File: src/rtl/maple_pkg.sv
// Shared definitions for the Maple bus receive path.
//   rx_state_e     : receiver FSM states
//   START_PULSES   : pin5 falls expected inside a start pattern
//   END_PULSES     : pin1 falls expected inside an end pattern
//   PIN5_SLOT_MASK : bit positions carried on pin5 (the rest ride on pin1);
//                    same slot order the transmit stage uses
//   shift_in()     : MSB-first accumulate of one bit
package maple_pkg;

    typedef enum logic [2:0] {
        IDLE   = 3'd0,
        START  = 3'd1,
        DATA_A = 3'd2,
        DATA_B = 3'd3,
        END    = 3'd4
    } rx_state_e;

    localparam logic [2:0] START_PULSES = 3'd4;
    localparam logic [2:0] END_PULSES   = 3'd2;

    // Bits 7,5,3,1 are sampled from pin5 while pin1 clocks; bits 6,4,2,0 the other way round.
    localparam logic [7:0] PIN5_SLOT_MASK = 8'hAA;

    function automatic logic [7:0] shift_in(input logic [7:0] acc, input logic b);
        return {acc[6:0], b};
    endfunction

endpackage

File: src/rtl/maple_edge_sync.sv
// Input synchronizer plus edge detector for one raw Maple bus line.
//   clk     : system clock
//   rst_n   : async active-low reset; chain presets to 1 (idle bus)
//   line_i  : raw asynchronous bus line
//   level_o : synchronized level
//   rise_o  : one-cycle pulse on a synchronized 0->1 transition
//   fall_o  : one-cycle pulse on a synchronized 1->0 transition
module maple_edge_sync #(
    parameter int SYNC_STAGES = 2
) (
    input  logic clk,
    input  logic rst_n,
    input  logic line_i,
    output logic level_o,
    output logic rise_o,
    output logic fall_o
);

    logic [SYNC_STAGES-1:0] sync_q;
    logic                   prev_q;

    always_ff @(posedge clk or negedge rst_n) begin
        if (!rst_n) begin
            sync_q <= '1;
            prev_q <= 1'b1;
        end else begin
            sync_q <= {sync_q[SYNC_STAGES-2:0], line_i};
            prev_q <= sync_q[SYNC_STAGES-1];
        end
    end

    assign level_o = sync_q[SYNC_STAGES-1];
    assign rise_o  = level_o & ~prev_q;
    assign fall_o  = ~level_o & prev_q;

endmodule

File: src/rtl/maple_in.sv
// Maple bus receiver: decodes start/end patterns and MSB-first data bytes
// from the two bus lines and hands bytes to the receive FIFO.
//   clk          : system clock
//   rst_n        : async active-low reset
//   pin1, pin5   : raw bus lines SDCKA / SDCKB (asynchronous)
//   enable       : receiver armed (transmitter has released the bus)
//   fifo_full    : receive FIFO cannot accept a byte
//   fifo_data    : last received byte
//   fifo_write   : one-cycle write strobe for fifo_data
//   frame_start  : one-cycle pulse, start pattern accepted
//   frame_end    : one-cycle pulse, end pattern accepted
//   rx_busy      : receiver is outside IDLE
//   err_framing  : sticky protocol error, cleared by the next frame_start
//   err_overflow : sticky dropped-byte flag, cleared by the next frame_start
//
// state  | meaning
// IDLE   | waiting for pin1 to fall while pin5 is high
// START  | counting pin5 falls while pin1 is low
// DATA_A | pin1 is the clock; its fall samples pin5
// DATA_B | pin5 is the clock; its fall samples pin1
// END    | counting pin1 falls while pin5 is low
module maple_in
    import maple_pkg::*;
#(
    parameter int SYNC_STAGES    = 2,
    parameter int TIMEOUT_CYCLES = 4096,
    parameter int TO_W           = 13
) (
    input  logic       clk,
    input  logic       rst_n,
    input  logic       pin1,
    input  logic       pin5,
    input  logic       enable,
    input  logic       fifo_full,
    output logic [7:0] fifo_data,
    output logic       fifo_write,
    output logic       frame_start,
    output logic       frame_end,
    output logic       rx_busy,
    output logic       err_framing,
    output logic       err_overflow
);

    logic p1_lvl, p1_rise, p1_fall;
    logic p5_lvl, p5_rise, p5_fall;

    maple_edge_sync #(.SYNC_STAGES(SYNC_STAGES)) u_sync_pin1 (
        .clk     (clk),
        .rst_n   (rst_n),
        .line_i  (pin1),
        .level_o (p1_lvl),
        .rise_o  (p1_rise),
        .fall_o  (p1_fall)
    );

    maple_edge_sync #(.SYNC_STAGES(SYNC_STAGES)) u_sync_pin5 (
        .clk     (clk),
        .rst_n   (rst_n),
        .line_i  (pin5),
        .level_o (p5_lvl),
        .rise_o  (p5_rise),
        .fall_o  (p5_fall)
    );

    rx_state_e       state_q, state_d;
    logic [2:0]      pulse_q, pulse_d;
    logic [2:0]      bit_q, bit_d;
    logic [7:0]      shift_q, shift_d;
    logic [7:0]      data_q, data_d;
    logic            wr_q, wr_d;
    logic            fs_q, fs_d;
    logic            fe_q, fe_d;
    logic            ef_q, ef_d;
    logic            eo_q, eo_d;
    logic [TO_W-1:0] to_q, to_d;

    logic any_edge, both_edge, timeout_hit, do_shift, sample_bit;

    assign any_edge    = p1_rise | p1_fall | p5_rise | p5_fall;
    assign both_edge   = (p1_rise | p1_fall) & (p5_rise | p5_fall);
    assign timeout_hit = (to_q == TO_W'(TIMEOUT_CYCLES - 1)) && !any_edge;
    // Which line carries the current bit follows from its slot position.
    assign sample_bit  = PIN5_SLOT_MASK[3'd7 - bit_q] ? p5_lvl : p1_lvl;

    always_comb begin
        state_d  = state_q;
        pulse_d  = pulse_q;
        bit_d    = bit_q;
        shift_d  = shift_q;
        data_d   = data_q;
        wr_d     = 1'b0;
        fs_d     = 1'b0;
        fe_d     = 1'b0;
        ef_d     = ef_q;
        eo_d     = eo_q;
        to_d     = '0;
        do_shift = 1'b0;

        if (state_q != IDLE && !any_edge) begin
            to_d = to_q + TO_W'(1);
        end

        if (state_q != IDLE && !enable) begin
            // Transmitter took the bus back: silent abort.
            state_d = IDLE;
        end else if (state_q != IDLE && (both_edge || timeout_hit)) begin
            ef_d    = 1'b1;
            state_d = IDLE;
        end else begin
            case (state_q)
                IDLE: begin
                    if (enable && p1_fall && p5_lvl) begin
                        state_d = START;
                        pulse_d = '0;
                    end
                end
                START: begin
                    if (p1_rise) begin
                        if (pulse_q == START_PULSES) begin
                            state_d = DATA_A;
                            fs_d    = 1'b1;
                            ef_d    = 1'b0;
                            eo_d    = 1'b0;
                            bit_d   = '0;
                        end else begin
                            ef_d    = 1'b1;
                            state_d = IDLE;
                        end
                    end else if (p5_fall && !p1_lvl && pulse_q != 3'd7) begin
                        pulse_d = pulse_q + 3'd1;
                    end
                end
                DATA_A: begin
                    if (p1_fall) begin
                        do_shift = 1'b1;
                        state_d  = DATA_B;
                    end else if (p5_fall) begin
                        // Only a byte boundary with pin1 high may open an end pattern.
                        if (p1_lvl && bit_q == 3'd0) begin
                            state_d = END;
                            pulse_d = '0;
                        end else begin
                            ef_d    = 1'b1;
                            state_d = IDLE;
                        end
                    end
                end
                DATA_B: begin
                    if (p5_fall) begin
                        do_shift = 1'b1;
                        state_d  = DATA_A;
                    end
                end
                END: begin
                    if (p5_rise) begin
                        if (pulse_q == END_PULSES) begin
                            fe_d = 1'b1;
                        end else begin
                            ef_d = 1'b1;
                        end
                        state_d = IDLE;
                    end else if (p1_fall && !p5_lvl && pulse_q != 3'd7) begin
                        pulse_d = pulse_q + 3'd1;
                    end
                end
                default: state_d = IDLE;
            endcase
        end

        if (do_shift) begin
            shift_d = shift_in(shift_q, sample_bit);
            bit_d   = bit_q + 3'd1;
            if (bit_q == 3'd7) begin
                if (fifo_full) begin
                    eo_d = 1'b1;
                end else begin
                    wr_d   = 1'b1;
                    data_d = shift_d;
                end
            end
        end
    end

    always_ff @(posedge clk or negedge rst_n) begin
        if (!rst_n) begin
            state_q <= IDLE;
            pulse_q <= '0;
            bit_q   <= '0;
            shift_q <= '0;
            data_q  <= '0;
            wr_q    <= 1'b0;
            fs_q    <= 1'b0;
            fe_q    <= 1'b0;
            ef_q    <= 1'b0;
            eo_q    <= 1'b0;
            to_q    <= '0;
        end else begin
            state_q <= state_d;
            pulse_q <= pulse_d;
            bit_q   <= bit_d;
            shift_q <= shift_d;
            data_q  <= data_d;
            wr_q    <= wr_d;
            fs_q    <= fs_d;
            fe_q    <= fe_d;
            ef_q    <= ef_d;
            eo_q    <= eo_d;
            to_q    <= to_d;
        end
    end

    assign fifo_data    = data_q;
    assign fifo_write   = wr_q;
    assign frame_start  = fs_q;
    assign frame_end    = fe_q;
    assign rx_busy      = (state_q != IDLE);
    assign err_framing  = ef_q;
    assign err_overflow = eo_q;

endmodule

File: config.mk
export PLATFORM = ihp-sg13g2
export DESIGN_NAME = maple_in
export DESIGN_NICKNAME = d
export VERILOG_FILES = /design/src/rtl/maple_pkg.sv /design/src/rtl/maple_edge_sync.sv /design/src/rtl/maple_in.sv
export SDC_FILE = /design/constraint.sdc
export NUM_CORES = 1
export LEC_CHECK = 0
export ABC_CLOCK_PERIOD_IN_PS = 2900
export BUFFER_PORTS_ARGS = -buffer_cell sg13g2_buf_4
export CAP_MARGIN = 20
export CORE_MARGIN = 24
export CORE_UTILIZATION = 60
export CTS_BUF_LIST = sg13g2_buf_8
export DETAILED_ROUTE_END_ITERATION = 8
export PLACE_DENSITY_LB_ADDON = 0.08
export SLEW_MARGIN = 10
export SYNTH_ARGS = -nofsm -noshare
export SYNTH_HDL_FRONTEND = slang
export SYNTH_HIERARCHICAL = 1
export SYNTH_SLANG_ARGS = --single-unit
File: constraint.sdc
create_clock -name clk -period 2.9 [get_ports clk]
set_clock_uncertainty 0.1 [all_clocks]
set_input_delay 0.145 -clock clk [delete_from_list [all_inputs] [get_ports clk]]
set_output_delay 0.145 -clock clk [all_outputs]
set_load 0.02 [all_outputs]
==> results of run 1 <==
-- sequential cells by signal, summed over array words and instances (netlist names) --
signal              count
u_sync_pin5/sync_q      2
u_sync_pin5/prev_q      1
err_overflow            1
bit_q                   3
fifo_data               8
u_sync_pin1/prev_q      1
fifo_write              1
err_framing             1
to_q                   13
frame_end               1
state_q                 3
shift_q                 7
pulse_q                 3
frame_start             1
u_sync_pin1/sync_q      2
-- synth_stat cells, drive strengths merged --
| cell | count |
|---|---|
| a21o | 6 |
| a21oi | 9 |
| a221oi | 3 |
| a22oi | 2 |
| and2 | 3 |
| and3 | 4 |
| and4 | 8 |
| buf | 6 |
| dfrbpq | 48 |
| inv | 14 |
| mux2 | 19 |
| nand2 | 14 |
| nand2b | 9 |
| nand3 | 7 |
| nand3b | 1 |
| nand4 | 5 |
| nor2 | 23 |
| nor2b | 9 |
| nor3 | 4 |
| nor4 | 3 |
| o21ai | 11 |
| or2 | 2 |
| or4 | 2 |
| xnor2 | 4 |
| xor2 | 8 |
-- where the power goes --
| part | internal (mW) | switching [mW] | total (mW) |
|---|---|---|---|
| clock | 0.228 | 0.153 | 0.381 |
| sequential | 0.936 | 0.0213 | 0.957 |
| combinational | 0.0741 | 0.104 | 0.178 |
| total | 1.24 | 0.278 | 1.52 |
-- worst paths after layout --
kind | from | slack (ns) | cells after the start | endpoint
worst min-delay path | fifo_full | 0.07 | 3 | err_overflow
max in group asynchronous | rst_n | 1.87 | 4 | to_q[7]
worst max-delay path | u_sync_pin1/sync_q[1] | 1.24 | 7 | fifo_data[4]
worst max register to register | u_sync_pin1/sync_q[1] | 1.24 | 7 | fifo_data[4]
min in group asynchronous | rst_n | 0.08 | 1 | err_overflow
worst min register to register | u_sync_pin5/sync_q[0] | 0.10 | 0 | u_sync_pin5/sync_q[1]
-- logic make-up after synthesis --
group                     Yosys count  synth area share
xor gates and xnor gates           12            0.0411
muxes                              19            0.0814
buffers and inverters              20            0.0339
and+or+nand+nor                    94             0.212
AOI/OAI and AO/OA                  31            0.0763
DFF                                48             0.556
-- final cells by class --
class / instances / share of cell area
clock buffer: 9 / 0.0445
inverter: 14 / 0.0160
multi-input combinational: 156 / 0.365
sequential: 48 / 0.493
timing repair buffer: 32 / 0.0815
-- routing by layer --
layer | GRT usage | routed length, um | up-vias
Metal3 | 0.0762 | 2490 | 44
Metal2 | 0.148 | 3610 | 749
Metal5 | 0 | 0 | -
Metal1 | - | - | 891
Metal4 | 0 | 191 | 0
-- stage by stage --
stage                     worst slack [ns]  hold WS [ns]  area, um^2  utilization
final                                 1.24        0.0708        4770        0.719
after floorplan                       1.55        0.0836        4230            -
after global placement                1.31        0.0949        4520        0.682
after CTS                             1.24        0.0657        4770        0.719
after global routing                  1.10        0.0609        4770        0.719
after detailed placement              1.26        0.0920        4520        0.682
-- worst max-delay path, cell delays in order, from the launching register on --
cell and delay (ns):
dfrbpq_1 0.20, nor2b_2 0.19, nand2b_1 0.10, a21oi_1 0.19, nand2_1 0.09, nor4_1 0.20
buf_1 0.24, mux2_1 0.21
==> flow_metrics.py, run 1 <==
metrics = {
    "job": {
        "maxCapViolCount": 0,
    },
    "worst_setup_path": {
        "setup.worst_path.start_class": "flop",
        "crit_type": "reg2reg",
        "critPathMaxFanout": 8,
        "cp-end-kind": "flop",
        "crit_required_ns": 2.85,
        "arrival_ns": 1.61,
    },
    "cts": {
        "post-cts-setup-buffers": 0,
        "path_clk_slew_ns": 0.03,
        "cts_made_buffers": 9,
        "clkSinkCount": 48,
        "cts_tree": "built",
        "clk_latency_ns": 0.17,
        "ctsRootBufferMaster": "buf_8",
        "cts_buffer_depth": 2,
        "cts-resized-gates": 0,
        "ctsHoldBuffers": 2,
        "h-tree-depth": 3,
    },
    "pwr": {
        "finalPower_mw": 1.52,
        "powerDensity_mw_per_mm2": 318,
        "irDropWorstVdd_mv": 1.82,
        "total_leakage_power_nw": 144,
    },
    "grt": {
        "gr-total-overflow": 0,
        "grt_pass1_vias": 1771,
        "grt_start_max_net_pins": 9,
        "grt_usage": 0.0539,
        "antenna_found_initial": 0,
        "grt_pass1_wl_mm": 10.7,
    },
    "timing": {
        "rsz0062_at_grt": "no",
        "slew_viol_final": 0,
        "tightest_slew_ns": 0.448,
        "min_period_ns": 1.66,
        "timing.setup.tns_ns": 0,
        "drv_fanout": 0,
        "fmax_ghz": 0.603,
        "period_share": 0.572,
        "report.final.hold_viol_count": 0,
        "setup_viol": 0,
        "slew_headroom": 0.821,
    },
    "run_status": {
        "status": "completed",
    },
    "route": {
        "dr.pass1.iters": 4,
        "drt_iter0_drc": 94,
        "post_drt_wl_per_cell_um": 24.3,
        "vias_per_cell": 6.50,
        "drc": 0,
        "drtAntennaViolNets": 0,
        "vias": 1684,
        "drt-total-wl_mm": 6.30,
    },
    "synthesis": {
        "syn_avg_cell_area_um2": 18.9,
        "ys_seq_area_frac": 0.556,
        "synthTopCellsByArea": "dfrbpq_1, mux2_1, nor2_1",
        "synthCells": 224,
        "synth_nets": 230,
        "yosysTopAreaCellShare": 0.556,
        "synth-seq-cells": 48,
        "synth.distinct_cells": 30,
        "netlist_area_mm2": 0.00423,
        "yosys.area.top_type": "dfrbpq_1",
        "yosys_warnings": 5,
    },
    "placement": {
        "place_inst": 248,
        "gp_congestion": 0.480,
        "place_hpwl_mm": 4.86,
        "portBuffers": 19,
    },
    "final_layout": {
        "n_fill_cell": 297,
        "layout-drive-gt1-share": 0.131,
        "final_common_cell": "dfrbpq_1",
        "synthToLayoutAreaGrowth_pct": 12.6,
        "seqCellArea_mm2": 0.00235,
        "layout_common_cells": "dfrbpq_1, nor2_1, mux2_1, buf_4",
        "multiInputGateArea_mm2": 0.00174,
        "num_antenna_cells": 0,
        "final_cells": 259,
        "nets": 267,
    },
    "floorplan": {
        "ioPinCount": 20,
        "fp.dieArea_mm2": 0.0174,
        "core_area_mm2": 0.00663,
        "start_util": 0.638,
        "fp.dieW_um": 132,
        "die_height_um": 132,
        "taps": 0,
        "placementRows": 21,
    },
    "worst_hold_path": {
        "min_path_type": "in2reg",
    },
}
(Power assumes the default switching activity.)
==> run 2: changes to the inputs <==
Settings changed: ABC_CLOCK_PERIOD_IN_PS 2900 to 1400, CORE_UTILIZATION 60 to 54.
Clock period 2.9 ns to 1.4 ns, I/O delays scaled along.
==> flow_metrics.py, run 2 (synthesis gave the netlist of run 1 again) <==
metrics = {
    "route": {
        "drc": 0,
        "dr.pass1.iters": 4,
        "post_drt_wl_per_cell_um": 24.1,
        "vias": 1877,
        "drt_iter0_drc": 101,
        "drt-total-wl_mm": 7.02,
        "drtAntennaViolNets": 0,
        "vias_per_cell": 6.45,
    },
    "timing": {
        "fmax_ghz": 0.715,
        "tightest_slew_ns": 0.262,
        "timing.setup.tns_ns": 0,
        "rsz0062_at_grt": "yes",
        "slew_headroom": 0.895,
        "setup_viol": 0,
        "min_period_ns": 1.40,
        "slew_viol_final": 0,
        "drv_fanout": 0,
        "period_share": 1.00,
        "report.final.hold_viol_count": 0,
        "setup_ws_ns": 0.000613,
    },
    "final_layout": {
        "num_antenna_cells": 0,
        "synthToLayoutAreaGrowth_pct": 20.2,
        "layout_common_cells": "dfrbpq_1, buf_1, nor2_1, buf_4, mux2_1",
        "n_fill_cell": 341,
        "final_common_cell": "dfrbpq_1",
        "largest_reg_flops": 13,
        "nets": 299,
        "layout-drive-gt1-share": 0.182,
        "regMostFlops": "to_q",
        "design_area_mm2": 0.00509,
        "finalCoreUtilization": 0.693,
    },
    "floorplan": {
        "core_area_mm2": 0.00734,
        "taps": 0,
        "die_height_um": 137,
        "ioPinCount": 20,
        "start_util": 0.576,
        "fp.dieArea_mm2": 0.0186,
        "placementRows": 22,
        "fp.dieW_um": 137,
    },
    "grt": {
        "gr-total-overflow": 0,
        "grt_usage": 0.0557,
        "grt_pass1_vias": 1889,
        "grt_pass1_wl_mm": 11.5,
        "grt_start_max_net_pins": 9,
        "antenna_found_initial": 0,
    },
    "worst_setup_path": {
        "setup.worst_path.start_class": "flop",
        "critPathMaxFanout": 8,
        "cp-end-kind": "flop",
        "rr_worst_depth": 9,
        "crit_required_ns": 1.35,
        "arrival_ns": 1.35,
        "crit_type": "reg2reg",
    },
    "job": {
        "maxCapViolCount": 0,
    },
    "cts": {
        "cts_tree": "built",
        "h-tree-depth": 3,
        "path_clk_slew_ns": 0.03,
        "cts_buffer_depth": 2,
        "clkSinkCount": 48,
        "cts_made_buffers": 9,
        "ctsRootBufferMaster": "buf_8",
        "clk_latency_ns": 0.17,
    },
    "pwr": {
        "irDropWorstVdd_mv": 5.48,
        "powerDensity_mw_per_mm2": 627,
        "finalPower_mw": 3.19,
        "total_leakage_power_nw": 175,
    },
    "placement": {
        "place_area_mm2": 0.00471,
        "preCtsSetupSlack_ns": -0.0192,
        "place_hpwl_mm": 5.40,
        "portBuffers": 19,
        "gp_congestion": 0.499,
    },
    "worst_hold_path": {
        "min_path_type": "in2reg",
        "hold_depth": 3,
    },
    "run_status": {
        "status": "completed",
    },
}
-- run 2: metal layers --
metal / global-route usage / up-vias / routed length, um
Metal1: - / 958 / -
Metal2: 0.145 / 854 / 3640
Metal3: 0.0821 / 65 / 3000
Metal4: 0.00353 / 0 / 373
Metal5: 0 / - / 0
-- run 2: through the flow --
step | hold WS (ns) | cells
after floorplan | 0.0208 | 224
after global placement | 0.0851 | 270
after detailed placement | 0.0860 | 270
after CTS | 0.00990 | 284
after global routing | 0.00567 | 291
final | 0.0166 | 291
-- run 2: worst paths after layout --
path	from	to	slack [ns]
max	u_sync_pin5/sync_q[1]	fifo_data[4]	0.0006
min	fifo_full	err_overflow	0.02
max reg2reg	u_sync_pin5/sync_q[1]	fifo_data[4]	0.0006
min reg2reg	u_sync_pin5/sync_q[0]	u_sync_pin5/sync_q[1]	0.09
max in group asynchronous	rst_n	to_q[11]	0.40
min in group asynchronous	rst_n	u_sync_pin1/sync_q[0]	0.37
-- run 2: cell type report --
| class | count | area, um^2 | area share |
|---|---|---|---|
| flip-flops and latches | 48 | 2360 | 0.463 |
| repair buffers | 64 | 677 | 0.133 |
| inverters | 14 | 76.2 | 0.0150 |
| multi-input cells | 156 | 1770 | 0.348 |
| clock buffers | 9 | 212 | 0.0417 |
-- run 2: report_power, final --
part	switching (mW)	internal [mW]	total, mW
Clock	0.317	0.472	0.789
Sequential	0.0470	1.94	1.99
Combinational	0.232	0.184	0.417
Total	0.596	2.60	3.19
-- run 2: repair_timing --
item                                   4_1_cts  5_1_grt
pin swaps                                    1        8
setup endpoints to repair                    9       20
resized for setup                            6        9
setup buffers                                2        7
hold buffers                                 3        0
endpoints found under the hold margin        3        0
-- run 2: critical path, cell delays in order, from the launching register on --
cell,delay (ns)
dfrbpq_2,0.19
buf_2,0.07
nor2b_2,0.08
or4_1,0.16
nor2_2,0.05
a21o_1,0.14
nor4_2,0.14
buf_2,0.11
buf_8,0.08
mux2_1,0.15
==> run 3: changes to the inputs <==
Settings changed: ABC_CLOCK_PERIOD_IN_PS 1400 to 1700, CORE_UTILIZATION 54 to 45.
Clock period 1.4 ns to 1.7 ns, I/O delays scaled along.
==> flow_metrics.py, run 3 (synthesis gave the netlist of run 1 again) <==
metrics = {
    "run_status": {
        "status": "completed",
    },
    "final_layout": {
        "regMostFlops": "to_q",
        "nets": 271,
        "design_area_mm2": 0.00483,
        "n_fill_cell": 531,
        "num_antenna_cells": 0,
        "final_common_cell": "dfrbpq_1",
        "layout_common_cells": "dfrbpq_1, nor2_1, mux2_1, buf_4",
        "synthToLayoutAreaGrowth_pct": 14.1,
        "final_cells": 263,
        "layout-drive-gt1-share": 0.137,
        "finalCoreUtilization": 0.527,
        "largest_reg_flops": 13,
    },
    "route": {
        "drt_iter0_drc": 86,
        "drtAntennaViolNets": 0,
        "drc": 0,
        "dr.pass1.iters": 4,
        "post_drt_wl_per_cell_um": 24.0,
        "drt-total-wl_mm": 6.30,
        "vias_per_cell": 6.29,
        "vias": 1653,
    },
    "timing": {
        "setup_viol": 0,
        "rsz0062_at_grt": "no",
        "slew_headroom": 0.863,
        "fmax_ghz": 0.660,
        "timing.setup.tns_ns": 0,
        "drv_fanout": 0,
        "period_share": 0.892,
        "report.final.hold_viol_count": 0,
        "slew_viol_final": 0,
        "min_period_ns": 1.52,
        "tightest_slew_ns": 0.343,
    },
    "worst_setup_path": {
        "r2r-end": "bit_q[1]",
        "r2r-start": "u_sync_pin5/sync_q[1]",
        "arrival_ns": 1.46,
        "cp-end-kind": "flop",
        "crit_type": "reg2reg",
        "critPathMaxFanout": 8,
        "setup.worst_path.start_class": "flop",
        "crit_required_ns": 1.64,
        "rrSetupSlack_ns": 0.18,
        "rr_worst_depth": 8,
    },
    "floorplan": {
        "taps": 0,
        "placementRows": 25,
        "core_area_mm2": 0.00916,
        "start_util": 0.462,
        "ioPinCount": 20,
        "die_height_um": 145,
        "fp.dieArea_mm2": 0.0210,
        "fp.dieW_um": 145,
    },
    "grt": {
        "grt_pass1_vias": 1746,
        "grt_usage": 0.0445,
        "gr-total-overflow": 0,
        "antenna_found_initial": 0,
        "grt_pass1_wl_mm": 10.7,
        "grt_start_max_net_pins": 9,
    },
    "cts": {
        "clk_latency_ns": 0.17,
        "cts_buffer_depth": 2,
        "ctsRootBufferMaster": "buf_8",
        "cts_tree": "built",
        "h-tree-depth": 3,
        "clkSinkCount": 48,
        "path_clk_slew_ns": 0.03,
        "cts_made_buffers": 9,
    },
    "placement": {
        "place_inst": 251,
        "place_area_mm2": 0.00456,
        "place_hpwl_mm": 4.74,
        "portBuffers": 19,
        "gp_congestion": 0.481,
    },
    "job": {
        "maxCapViolCount": 0,
    },
    "pwr": {
        "powerDensity_mw_per_mm2": 538,
        "irDropWorstVdd_mv": 3.39,
        "total_leakage_power_nw": 292,
    },
    "worst_hold_path": {
        "min_path_type": "in2async",
    },
}
-- run 3: area by class of cell --
cell class | count | area, um^2 | area share
timing repair buffer | 36 | 443 | 0.0916
clock buffer | 9 | 212 | 0.0439
sequential | 48 | 2350 | 0.487
inverter | 14 | 76.2 | 0.0158
multi-input combinational | 156 | 1750 | 0.362
-- run 3: report_power, final --
part | switching, mW | internal [mW] | total, mW
Combinational | 0.177 | 0.129 | 0.306
Clock | 0.271 | 0.389 | 0.660
Sequential | 0.0348 | 1.60 | 1.63
Total | 0.483 | 2.11 | 2.60
-- run 3: how the worst max path moves through the flow --
stage / start / endpoint / slack [ns]
global placement: u_sync_pin5/sync_q[1] / fifo_data[5] / 0.18
global route: u_sync_pin5/sync_q[1] / bit_q[1] / 0.06
detailed placement: u_sync_pin5/sync_q[1] / fifo_data[3] / 0.12
floorplan: u_sync_pin1/sync_q[1] / state_q[2] / 0.35
CTS: u_sync_pin5/sync_q[1] / fifo_data[6] / 0.12
finish: u_sync_pin5/sync_q[1] / bit_q[1] / 0.18
-- run 3: timing repair --
action / CTS / global route
resized for setup: 0 / 1
hold buffers: 2 / 1
setup buffers: 0 / 0
endpoints found under the hold margin: 2 / 1
endpoints found under the setup margin: 0 / 7
-- run 3: worst max-delay path, cell delays in order, from the launching register on --
cell and delay (ns):
dfrbpq_1 0.21, nor2b_2 0.20, nand2_1 0.08, a21oi_1 0.12, buf_1 0.13, and3_1 0.27, buf_1 0.13, nand2_1 0.06
o21ai_1 0.08
-- run 3: routing by layer --
metal,part of all wire,routed length (um),GRT usage
Metal5,0,0,0
Metal2,0.54,3370,0.115
Metal4,0.020,126,0
Metal3,0.44,2810,0.0688
-- run 3: per-stage QoR --
step | setup slack, ns | power (mW) | hold slack (ns)
after floorplan | 0.354 | 1.85 | 0.0358
after global placement | 0.176 | 1.95 | 0.0915
after detailed placement | 0.118 | 1.95 | 0.0842
after CTS | 0.115 | 2.62 | 0.00332
after global routing | 0.0591 | 2.70 | 0.00420
final | 0.184 | 2.60 | 0.0138
